**src/rtl/i2c_pkg.sv**
```systemverilog
// Shared types and constants for the two-requester I2C address-phase master.
package i2c_pkg;

    typedef enum logic [2:0] {
        IDLE,
        START,
        DATA,
        ACK,
        STOP,
        DONE
    } state_t;

    localparam int I2C_NBITS  = 8;
    localparam int I2C_ADDR_W = 7;

endpackage

```
**src/rtl/tick_i2c.sv**
```systemverilog
// Quarter-period timebase: one-cycle tick at the end of every quarter of an
// SCL bit period, plus a wrapping 2-bit quarter index.
module tick_i2c #(
    parameter int DIV = 4
) (
    input  logic       clk,
    input  logic       reset,
    input  logic       i_clear,
    output logic       o_tick,
    output logic [1:0] o_quarter
);

    localparam int            QW     = (DIV > 1) ? $clog2(DIV) : 1;
    localparam logic [QW-1:0] Q_LAST = QW'(DIV - 1);

    logic [QW-1:0] r_cnt;
    logic [1:0]    r_quarter;

    assign o_tick    = (r_cnt == Q_LAST);
    assign o_quarter = r_quarter;

    // Count cycles within a quarter; advance the quarter index on each tick.
    always_ff @(posedge clk) begin
        if (reset || i_clear) begin
            r_cnt     <= '0;
            r_quarter <= 2'd0;
        end else if (o_tick) begin
            r_cnt     <= '0;
            r_quarter <= r_quarter + 2'd1;
        end else begin
            r_cnt     <= r_cnt + 1'b1;
        end
    end

endmodule

```
**src/rtl/arb_i2c_mestre.sv**
```systemverilog
// Round-robin arbiter plus I2C address-phase serialiser for two requesters.
// Each grant produces START, 7-bit address, R/W, ACK slot and STOP.
module arb_i2c_mestre
    import i2c_pkg::*;
#(
    parameter int DIV = 4
) (
    input  logic                  clk,
    input  logic                  reset,
    input  logic [1:0]            req,
    input  logic [I2C_ADDR_W-1:0] endereco_0,
    input  logic [I2C_ADDR_W-1:0] endereco_1,
    input  logic                  op_0,
    input  logic                  op_1,
    output logic [1:0]            gnt,
    output logic                  ocupado,
    output logic                  done,
    output logic                  scl,
    output logic                  sda
);

    state_t                 r_state, w_nextState;
    logic [I2C_NBITS-1:0]   r_shift, w_nextShift;
    logic [3:0]             r_bitCnt, w_nextBitCnt;
    logic [1:0]             r_gnt, w_nextGnt;
    logic                   r_ultimo, w_nextUltimo;
    logic                   w_sel;
    logic                   w_tick;
    logic [1:0]             w_quarter;
    logic                   w_clear;
    logic                   w_bitEnd;

    // The timebase is held clear outside a transaction so every START is aligned.
    assign w_clear  = (r_state == IDLE) || (r_state == DONE);
    assign w_bitEnd = w_tick && (w_quarter == 2'd3);
    assign ocupado  = |gnt;

    tick_i2c #(.DIV(DIV)) u_tick (
        .clk       (clk),
        .reset     (reset),
        .i_clear   (w_clear),
        .o_tick    (w_tick),
        .o_quarter (w_quarter)
    );

    // State, shift register, bit counter, grant and round-robin pointer.
    always_ff @(posedge clk) begin
        if (reset) begin
            r_state  <= IDLE;
            r_shift  <= '0;
            r_bitCnt <= 4'd0;
            r_gnt    <= 2'b00;
            r_ultimo <= 1'b1;
        end else begin
            r_state  <= w_nextState;
            r_shift  <= w_nextShift;
            r_bitCnt <= w_nextBitCnt;
            r_gnt    <= w_nextGnt;
            r_ultimo <= w_nextUltimo;
        end
    end

    // Arbitration, sequencing and bus-line decode from the current state/quarter.
    always_comb begin
        w_nextState  = r_state;
        w_nextShift  = r_shift;
        w_nextBitCnt = r_bitCnt;
        w_nextGnt    = r_gnt;
        w_nextUltimo = r_ultimo;
        w_sel        = 1'b0;
        gnt          = 2'b00;
        done         = 1'b0;
        scl          = 1'b1;
        sda          = 1'b1;

        case (r_state)
            IDLE: begin
                if (req != 2'b00) begin
                    if (req == 2'b01)      w_sel = 1'b0;
                    else if (req == 2'b10) w_sel = 1'b1;
                    else                   w_sel = ~r_ultimo;
                    w_nextGnt    = w_sel ? 2'b10 : 2'b01;
                    w_nextUltimo = w_sel;
                    w_nextShift  = w_sel ? {endereco_1, op_1} : {endereco_0, op_0};
                    w_nextBitCnt = 4'd0;
                    w_nextState  = START;
                end
            end
            START: begin
                gnt = r_gnt;
                sda = ~w_quarter[1];
                if (w_bitEnd) w_nextState = DATA;
            end
            DATA: begin
                gnt = r_gnt;
                scl = w_quarter[1];
                sda = r_shift[I2C_NBITS-1];
                if (w_bitEnd) begin
                    w_nextShift = {r_shift[I2C_NBITS-2:0], 1'b0};
                    if (r_bitCnt == 4'(I2C_NBITS - 1)) begin
                        w_nextState = ACK;
                    end else begin
                        w_nextBitCnt = r_bitCnt + 4'd1;
                    end
                end
            end
            ACK: begin
                gnt = r_gnt;
                scl = w_quarter[1];
                if (w_bitEnd) w_nextState = STOP;
            end
            STOP: begin
                gnt = r_gnt;
                scl = w_quarter[1];
                sda = (w_quarter == 2'd3);
                if (w_bitEnd) w_nextState = DONE;
            end
            DONE: begin
                done        = 1'b1;
                w_nextState = IDLE;
            end
            default: begin
                w_nextState = IDLE;
            end
        endcase
    end

endmodule

```
**config.mk**
```make
export PLATFORM = asap7
export DESIGN_NAME = arb_i2c_mestre
export DESIGN_NICKNAME = d
export VERILOG_FILES = /design/src/rtl/i2c_pkg.sv /design/src/rtl/tick_i2c.sv /design/src/rtl/arb_i2c_mestre.sv
export SDC_FILE = /design/constraint.sdc
export NUM_CORES = 1
export LEC_CHECK = 0
export BUFFER_PORTS_ARGS = -buffer_cell BUFx2_ASAP7_75t_R
export CAP_MARGIN = 30
export CORE_MARGIN = 1.5
export CORE_UTILIZATION = 40
export CORNER = WC
export DETAILED_ROUTE_END_ITERATION = 7
export SYNTH_ARGS = -nofsm -noshare
export SYNTH_HDL_FRONTEND = slang
export SYNTH_HIERARCHICAL = 1
export SYNTH_MINIMUM_KEEP_SIZE = 0
export SYNTH_SLANG_ARGS = --single-unit
```
**constraint.sdc**
```tcl
# times in ps, capacitances in fF
create_clock -name clk -period 670 [get_ports clk]
set_input_delay 201 -clock clk [delete_from_list [all_inputs] [get_ports clk]]
set_output_delay 201 -clock clk [all_outputs]
set_load 5 [all_outputs]
```
==> results of run 1 <==
## area by class of cell
type,count,share of cell area
multi-input cells,102,0.5023
flip-flops and latches,22,0.2927
repair buffers,28,0.09315
well taps,50,0.06653
inverters,17,0.03526
clock buffers,3,0.009980
## worst paths after layout
path / start / end / slack, ps / cells past startpoint
max: r_state[1] / ocupado / 58 / 5
min: r_gnt[1] / r_gnt[1] / 81 / 1
max reg2reg: r_state[1] / r_shift[1] / 170 / 6
min reg2reg: r_gnt[1] / r_gnt[1] / 81 / 1
## worst max-delay path, cell delays in order (launching register included)
cell      delay, ps
DFFHQNx1        132
NAND2x1          51
XNOR2x2          68
NOR2x1           19
OR2x2            31
BUFx2            40
## synthesized netlist by cell type
master / count
DFFHQNx1: 22
NAND3x1: 1
AND2x4: 2
OAI21x1: 3
OA211x2: 2
AOI211x1: 6
BUFx6f: 5
XNOR2x1: 1
NOR2x1: 6
AO21x1: 22
AO32x1: 6
AND2x2: 9
MAJx2: 3
AND3x2: 1
NOR2x2: 1
BUFx2: 8
AND4x2: 2
INVx2: 2
BUFx3: 1
XNOR2x2: 2
OA31x2: 1
OR3x1: 4
AOI21x1: 4
OA21x2: 6
OR4x2: 1
OR2x2: 4
AND3x1: 10
NAND2x1: 3
AOI221x1: 1
XOR2x2: 1
INVx1: 15
## power by group through the flow
stage                     combinational [uW]  sequential, uW  clock, uW
after global routing                    15.3            34.7       13.5
after global placement                  14.4            35.9          0
after detailed placement                14.6            35.9          0
after CTS                               14.6            34.6       12.6
final                                   14.5            34.6       12.2
after floorplan                         13.1            35.5          0
## cells by family (layout without fill, tap and decap cells)
family,Yosys count,after routing,share of synthesized area
AO/OA/AOI/OAI,51,51,0.2939
XOR/XNOR,4,4,0.03348
adder cells (fa/ha/maj),3,3,0.02009
buffers and inverters,31,48,0.1109
flip-flops,22,22,0.3274
AND/OR/NAND/NOR,44,44,0.2143
## layer usage
metal / routed length (um) / track usage
M7: 0 / 0
M5: 12 / 0.01479
M6: 0 / 0
M4: 32 / 0.02490
M3: 156 / 0.08183
M2: 142 / 0.09294
## per-stage QoR
step                      std cells  setup slack [ps]    util  hold slack, ps  cell area, um^2
after floorplan                 155             160.2       -           78.96            19.60
after global placement          219             121.4  0.4614           81.37            21.70
after detailed placement        219             116.3  0.4614           81.55            21.70
after CTS                       222             54.10  0.4660           80.91            21.91
after global routing            222             38.08  0.4660           84.96            21.91
final                           222             58.13  0.4660           81.19            21.91
## sequential cells by signal (all words and copies together), names as in the netlist
name and flops:
r_shift 8, u_tick/o_quarter 2, r_bitCnt 4, r_gnt 2, r_ultimo 1, r_state 3, u_tick/r_cnt 2
==> results.yml, run 1 <==
floorplanning:
  rows: 25
  die_area_um2: 99.98
  io_pins: 26
  die_w_um: 9.999
  core-area_um2: 47.02
  start_util: 0.4168
  chipHeight_um: 9.999
sta:
  fin_setup_tns_ps: 0
  worst_pin_slew_ps: 169.8
  finalHoldViolCount: 0
  slew_violations: 0
  setup-violations-final: 0
  fin_crit_sh: 0.9132
  skew_ps: 7.678
  relSlewSlack: 0.4692
  rsz0062_at_grt: "no"
  fmax_ghz: 1.634
  min_period_ps: 611.9
clock_tree:
  cts.clk_slew.worst_paths_ps: 57
  hold_buffers: 0
  clockBufferDepth: 2
  cts-root-buf: "BUFx2"
  htree_levels: 1
  clock_sinks: 22
  cts_resized: 0
  clock_latency_ps: 69
  cts_tree: "done"
  cts_setup_buffers: 0
  numCtsBuffers: 3
place:
  place.gp.congestion: 0.5014
  hpwl_um: 272.6
  port_buffers: 25
synthesis:
  syn_inst: 155
  avgSynthCellArea_um2: 0.1264
  netlist.area_leader.share: 0.3274
  netlist_area_um2: 19.60
  ys_seq_area_frac: 0.3274
  synth_area_leaders: "DFFHQNx1 (33%), AO21x1 (9.8%), AOI211x1 (5.4%)"
  ys_seq_elements: 22
  synth_top_cell_by_area: "DFFHQNx1"
  syn-num-nets: 175
  ys_warn_count: 33
  yosysUniqueCellTypes: 31
finish:
  regArea_um2: 6.415
  final_layout_size_suffix_gt1_frac: 0.3953
  final_cell_mix: "BUFx2 (31), AO21x1 (22), DFFHQNx1 (22), INVx1 (15), AND3x1 (10)"
  finalNetCount: 194
  multi_input_area_um2: 11.01
  diodes: 0
  syn2layout_area_growth_pct: 11.83
  fillers: 251
  final_common_cell: "BUFx2"
power:
  combPwrFrac: 0.236
  seqPwrFrac: 0.564
  power_frac_clock: 0.200
  power_uw: 61.31
  p_leak_uw: 0.2564
  power.internal_uw: 44.02
  switching_power_uw: 17.03
  peakVddDrop_mv: 0.7701
  sw_frac_of_total: 0.2779
  p_per_area_nw_per_um2: 2798
setup_path:
  path_class: "reg2out"
  cp.required_ps: 469
  cp-end-kind: "primary output"
  worstPathMaxFanout: 10
  critPathArrivalTime_ps: 411
  startpoint_type: "flop"
route:
  drt-total-wl_um: 345
  drt_iter0_drc: 26
  drcViolationCount: 0
  ant_nets: 0
  dr.pass1.iters: 3
  wl_per_cell_um: 1.554
  vias: 1325
  via_per_inst: 5.968
status:
  status: "finished clean"
global_route:
  grt_max_degree: 20
  track_usage: 0.04400
  grt_pass1_vias: 1361
  grt_pass1_wl_um: 583
  grt-ovfl-total: 0
worst_hold_path:
  hold_class: "reg2reg"
flow_run:
  cap_violations: 0
Note: power is estimated with default switching activity, not from simulation.
==> run 2, diff against run 1 <==
--- a/config.mk
+++ b/config.mk
@@ -7,10 +7,15 @@
 export LEC_CHECK = 0
 export BUFFER_PORTS_ARGS = -buffer_cell BUFx2_ASAP7_75t_R
 export CAP_MARGIN = 30
+export CELL_PAD_IN_SITES_DETAIL_PLACEMENT = 2
+export CELL_PAD_IN_SITES_GLOBAL_PLACEMENT = 2
 export CORE_MARGIN = 1.5
-export CORE_UTILIZATION = 40
+export CORE_UTILIZATION = 39
 export CORNER = WC
+export CTS_CLUSTER_DIAMETER = 40
 export DETAILED_ROUTE_END_ITERATION = 7
+export PLACE_DENSITY_LB_ADDON = 0.1
+export RECOVER_POWER = 100
 export SYNTH_ARGS = -nofsm -noshare
 export SYNTH_HDL_FRONTEND = slang
 export SYNTH_HIERARCHICAL = 1
==> run 2 against run 1 <==
  * First-iteration DRC count up 35%
  * Sequential share of layout area up 0.078 points
  * Wire length up 24%
  * Register-to-register slack better by 12 ps
  * Sequential power about the same
  * Count of clock-buffer cells in the layout unchanged
  * Critical endpoint unchanged
  * Highest routed layer unchanged
==> results.yml, run 2 (same netlist as run 1, synthesis figures left out) <==
status:
  status: "finished clean"
route:
  via_per_inst: 6.270
  ant_nets: 0
  drt-total-wl_um: 429
  wl_per_cell_um: 1.932
  wl_m3_um: 211
  vias: 1392
  drt_iter0_drc: 35
  wl_m4_um: 26
  drcViolationCount: 0
  wl_m2_um: 172
  dr.pass1.iters: 2
floorplanning:
  die_area_um2: 101.8
  start_util: 0.4104
  chipHeight_um: 10.09
  core-area_um2: 47.75
  die_w_um: 10.09
  io_pins: 26
  rows: 25
setup_path:
  timing.rr.start: "r_state[1]"
  worstPathMaxFanout: 10
  critical_path.slowest_cell: "DFFHQNx1"
  cp.required_ps: 469
  critPathLaunch: "r_state[1]"
  ff2ff_setup_slack_ps: 183
  startpoint_type: "flop"
  max_stage_delay_ps: 132
  cp-end-kind: "primary output"
  crit_path_cell_trace: "NAND2x1, XNOR2x2, NOR2x1, OR2x2, BUFx2"
  critPathArrivalTime_ps: 416
  path_class: "reg2out"
worst_hold_path:
  worstHoldStart: "r_gnt[1]"
  hold_class: "reg2reg"
global_route:
  gr-usage-m4: 0.02135
  grt_pass1_wl_um: 705
  grt_max_degree: 17
  busiest_layer: "M3"
  track_usage: 0.05504
  m2_usage: 0.1128
  grt_use_m3: 0.1139
  grt-ovfl-total: 0
  grt_pass1_vias: 1458
clock_tree:
  clock_latency_ps: 71
  cts_setup_buffers: 0
  cts.clk_slew.worst_paths_ps: 56
  cts-root-buf: "BUFx2"
  hold_buffers: 0
  clock_sinks: 22
  numCtsBuffers: 3
  htree_levels: 1
  clockBufferDepth: 2
  cts_resized: 0
  cts_tree: "done"
sta:
  fin_setup_tns_ps: 0
  fmax_ghz: 1.621
  fin_hold_ws_ps: 84.49
  slew_violations: 0
  setup-violations-final: 0
  relSlewSlack: 0.5808
  rsz0062_at_grt: "no"
  worst_pin_slew_ps: 134.2
  fin_crit_sh: 0.9206
  skew_ps: 7.061
  finalHoldViolCount: 0
  min_period_ps: 616.8
finish:
  finalNetCount: 194
  final_cell_mix: "BUFx2 (31), AO21x1 (22), DFFHQNx1 (22), INVx1 (15)"
  diodes: 0
  syn2layout_area_growth_pct: 11.53
  top_regs: "r_shift: 8 flops, r_bitCnt: 4 flops, r_state: 3 flops"
  final_common_cell: "BUFx2"
  final_layout_size_suffix_gt1_frac: 0.3953
  fillers: 341
  largest_register_ff_count: 8
  top_register: "r_shift"
  fin_cells: 222
flow_run:
  cap_violations: 0
place:
  hpwl_um: 340.3
  place.gp.congestion: 0.5075
  port_buffers: 25
  placed_cells: 219
power:
  p_per_area_nw_per_um2: 2836
  p_leak_uw: 0.2553
  peakVddDrop_mv: 0.6148
==> run 2: cell types whose count changed in the layout (fill, tap and decap cells not counted) <==
| cell | previous run | this run |
|---|---|---|
| AND2x4 | 2 | 1 |
| AND2x2 | 9 | 10 |
==> run 2: cell type report <==
type	instances	area, um^2	area share
clock buffers	3	0.2187	0.01001
repair buffers	28	2.041	0.09340
multi-input cells	102	10.95	0.5010
inverters	17	0.7727	0.03536
flip-flops and latches	22	6.415	0.2935
well taps	50	1.458	0.06671
==> run 2: path summary, 6_finish.rpt <==
kind,endpoint,cells after the start
min reg2reg,r_gnt[1],1
max,ocupado,5
min,r_gnt[1],1
max reg2reg,r_bitCnt[1],6
==> run 2: per-stage QoR <==
step	cell area, um^2	utilization	power (uW)	setup WS, ps
floorplan	19.60	-	48.57	160.2
global placement	21.70	0.4544	50.30	140.0
detailed placement	21.70	0.4544	50.73	135.5
CTS	21.91	0.4589	62.68	48.74
global route	21.86	0.4577	64.20	30.79
finish	21.86	0.4577	61.99	53.18
==> run 2: power by group <==
part	switching [uW]	leakage (uW)	total [uW]	internal, uW
Clock	9.14	0.00283	12.8	3.64
Sequential	1.59	0.0591	34.7	33.0
Combinational	7.11	0.193	14.5	7.24
Total	17.8	0.255	62.0	43.9
==> run 2: worst max-delay path, delay by kind of cell, from the launching register on <==
family	cells	cell delay [ps]
buf+inv	1	40
flops	1	132
simple gates	3	104
xor+xnor	1	69
==> run 2: per-layer routing <==
layer	up-vias	part of all wire
M2	760	0.40
M5	0	0.042
M1	566	-
M4	20	0.061
M3	46	0.49
M7	-	0
M6	0	0
==> run 3, diff against run 2 <==
--- a/config.mk
+++ b/config.mk
@@ -10,14 +10,13 @@
 export CELL_PAD_IN_SITES_DETAIL_PLACEMENT = 2
 export CELL_PAD_IN_SITES_GLOBAL_PLACEMENT = 2
 export CORE_MARGIN = 1.5
-export CORE_UTILIZATION = 39
+export CORE_UTILIZATION = 35
 export CORNER = WC
 export CTS_CLUSTER_DIAMETER = 40
 export DETAILED_ROUTE_END_ITERATION = 7
+export HOLD_SLACK_MARGIN = 12.0
 export PLACE_DENSITY_LB_ADDON = 0.1
 export RECOVER_POWER = 100
 export SYNTH_ARGS = -nofsm -noshare
 export SYNTH_HDL_FRONTEND = slang
-export SYNTH_HIERARCHICAL = 1
-export SYNTH_MINIMUM_KEEP_SIZE = 0
 export SYNTH_SLANG_ARGS = --single-unit
==> constraint.sdc (replaced) <==
# times in ps, capacitances in fF
create_clock -name clk -period 628 [get_ports clk]
set_input_delay 188.4 -clock clk [delete_from_list [all_inputs] [get_ports clk]]
set_output_delay 188.4 -clock clk [all_outputs]
set_load 5 [all_outputs]
==> run 3 against run 2 <==
  * Register-to-register slack worse by 8 ps
  * Clock power is 18% higher
  * Cell count is 2.3% higher
  * Critical endpoint is now sda
  * Largest cell class unchanged
  * Largest power group unchanged
  * Highest routed layer unchanged
==> results.yml, run 3 <==
sta:
  finalHoldViolCount: 0
  fin_crit_sh: 0.9220
  min_period_ps: 579.0
  rsz0062_at_grt: "no"
  skew_ps: 8.717
  relSlewSlack: 0.4833
  setup-violations-final: 0
  fmax_ghz: 1.727
  slew_violations: 0
  fin_setup_tns_ps: 0
  fin_hold_ws_ps: 81.66
  worst_pin_slew_ps: 165.4
  setup_ws_ps: 49.01
route:
  via_per_inst: 6.115
  dr.pass1.iters: 2
  drt_iter0_drc: 29
  vias: 1388
  drt-total-wl_um: 405
  wl_per_cell_um: 1.784
  drcViolationCount: 0
  ant_nets: 0
clock_tree:
  clock_sinks: 22
  cts-root-buf: "BUFx2"
  clock_latency_ps: 74
  cts_resized: 0
  htree_levels: 1
  clockBufferDepth: 2
  cts_tree: "done"
  cts.clk_slew.worst_paths_ps: 60
  numCtsBuffers: 3
global_route:
  track_usage: 0.04645
  grt_pass1_wl_um: 660
  grt_pass1_vias: 1432
  grt_max_degree: 20
  grt-ovfl-total: 0
synthesis:
  synth_top_cell_by_area: "DFFHQNx1"
  ys_seq_area_frac: 0.3387
  avgSynthCellArea_um2: 0.1222
  yosysUniqueCellTypes: 31
  netlist.area_leader.share: 0.3387
  synth_ff_type: "DFFHQNx1"
  ys_warn_count: 1
  yosysMostFrequentCell: "DFFHQNx1"
  syn_inst: 155
  netlist_area_um2: 18.94
  syn-num-nets: 175
  ys_async_sr_fraction: 0
  synth_area_leaders: "DFFHQNx1 (34%), AO21x1 (9.2%), OA211x2 (5.5%)"
  ys_seq_elements: 22
  yosys-top-cells-count: "DFFHQNx1 (22), AO21x1 (20), INVx1 (19), AND3x1 (10), NAND2x1 (10)"
setup_path:
  startpoint_type: "flop"
  reg2reg_depth: 6
  timing.rr.start: "r_state[2]"
  cp.required_ps: 440
  worst_r2r_endpoint: "r_bitCnt[2]"
  max_stage_delay_ps: 102
  critical_path.slowest_cell: "DFFHQNx1"
  crit_path_cell_trace: "BUFx2, INVx1, AND3x1, OA21x2, NOR2x1, BUFx2"
  ff2ff_setup_slack_ps: 175
  cp_common_cell: "BUFx2"
  cp-end-kind: "primary output"
  worstPathMaxFanout: 5
  critPathCapture: "sda"
  critPathLaunch: "r_state[0]"
  critPathArrivalTime_ps: 391
  path_class: "reg2out"
finish:
  fin_util: 0.4166
  final_cell_mix: "BUFx2 (31), DFFHQNx1 (22), AO21x1 (20), INVx1 (19)"
  top_regs: "r_shift: 8 flops, r_bitCnt: 4 flops, r_state: 3 flops"
  finalNetCount: 196
  top_register: "r_shift"
  diodes: 0
  final_common_cell: "BUFx2"
  final_layout_size_suffix_gt1_frac: 0.3600
  largest_register_ff_count: 8
  syn2layout_area_growth_pct: 13.40
place:
  place.gp.congestion: 0.5003
  hpwl_um: 327.3
  dp_slack_ps: 104.6
  port_buffers: 25
power:
  power_uw: 72.28
  p_leak_uw: 0.2445
  p_per_area_nw_per_um2: 3365
  peakVddDrop_mv: 0.6288
floorplanning:
  rows: 26
  io_pins: 26
  die_area_um2: 107.2
  core-area_um2: 51.55
  die_w_um: 10.36
  start_util: 0.3674
  chipHeight_um: 10.36
flow_run:
  cap_violations: 0
status:
  status: "finished clean"
worst_hold_path:
  hold_class: "reg2reg"
==> run 3: changes by cell type in the layout (fill, tap and decap cells not counted), sizes merged, moves of 3 or more <==
cell    previous run  this run
AND2              11         4
AOI211             6         0
INV               17        20
NAND2              3        11
OA211              2         9
==> run 3: worst min-delay path by stage <==
stage / from / to / slack, ps / depth (start not counted)
after global placement: r_gnt[0] / r_gnt[0] / 82 / 1
after global routing: r_gnt[0] / r_gnt[0] / 85 / 1
after CTS: r_gnt[0] / r_gnt[0] / 83 / 1
final: r_gnt[0] / r_gnt[0] / 82 / 1
after floorplan: r_gnt[0] / r_gnt[0] / 79 / 1
after detailed placement: r_gnt[0] / r_gnt[0] / 84 / 1
==> run 3: report_power, final <==
part	internal (uW)	switching [uW]	leakage, uW
combinational	9.63	10.0	0.182
clock	4.45	10.6	0.00389
sequential	36.0	1.31	0.0591
total	50.1	21.9	0.245
==> run 3: metrics by stage <==
stage,instances,cell area [um^2]
floorplan,155,18.94
CTS,226,21.55
global placement,222,21.26
detailed placement,222,21.26
finish,227,21.48
global route,227,21.48
==> run 3: layout make-up <==
class | count | area, um^2
Clock inverter | 1 | 0.07290
Timing Repair Buffer | 28 | 2.041
Clock buffer | 3 | 0.2187
Sequential cell | 22 | 6.415
Fill cell | 361 | 30.08
Tap cell | 52 | 1.516
Inverter | 19 | 0.8311
Multi-Input combinational cell | 102 | 10.38
==> run 3: what timing repair did <==
item	in CTS	in global routing
endpoints found under the setup margin	0	1
hold buffers	0	0
setup buffers	0	1
==> run 3: worst max-delay path: cells and delay by family (launching register included) <==
kind	cells	cell delay, ps
AOI/OAI and AO/OA	1	34
DFF	1	102
buffers and inverters	3	123
and+or+nand+nor	2	59
==> run 3: cell families after synthesis <==
| family | synth area share |
|---|---|
| AOI/OAI and AO/OA | 0.2871 |
| xor gates and xnor gates | 0.02540 |
| adders and majority gates | 0.01386 |
| buffers and inverters | 0.1055 |
| DFF | 0.3387 |
| and+or+nand+nor | 0.2294 |
==> run 3: per-layer routing <==
| metal | up-vias | routed length, um | global-route usage | share of wire |
|---|---|---|---|---|
| M7 | - | 0 | 0 | 0 |
| M4 | 12 | 22 | 0.01627 | 0.054 |
| M5 | 0 | 10 | 0.01376 | 0.025 |
| M3 | 46 | 204 | 0.09844 | 0.50 |
| M2 | 753 | 168 | 0.09541 | 0.41 |
| M6 | 0 | 0 | 0 | 0 |
| M1 | 577 | - | - | - |
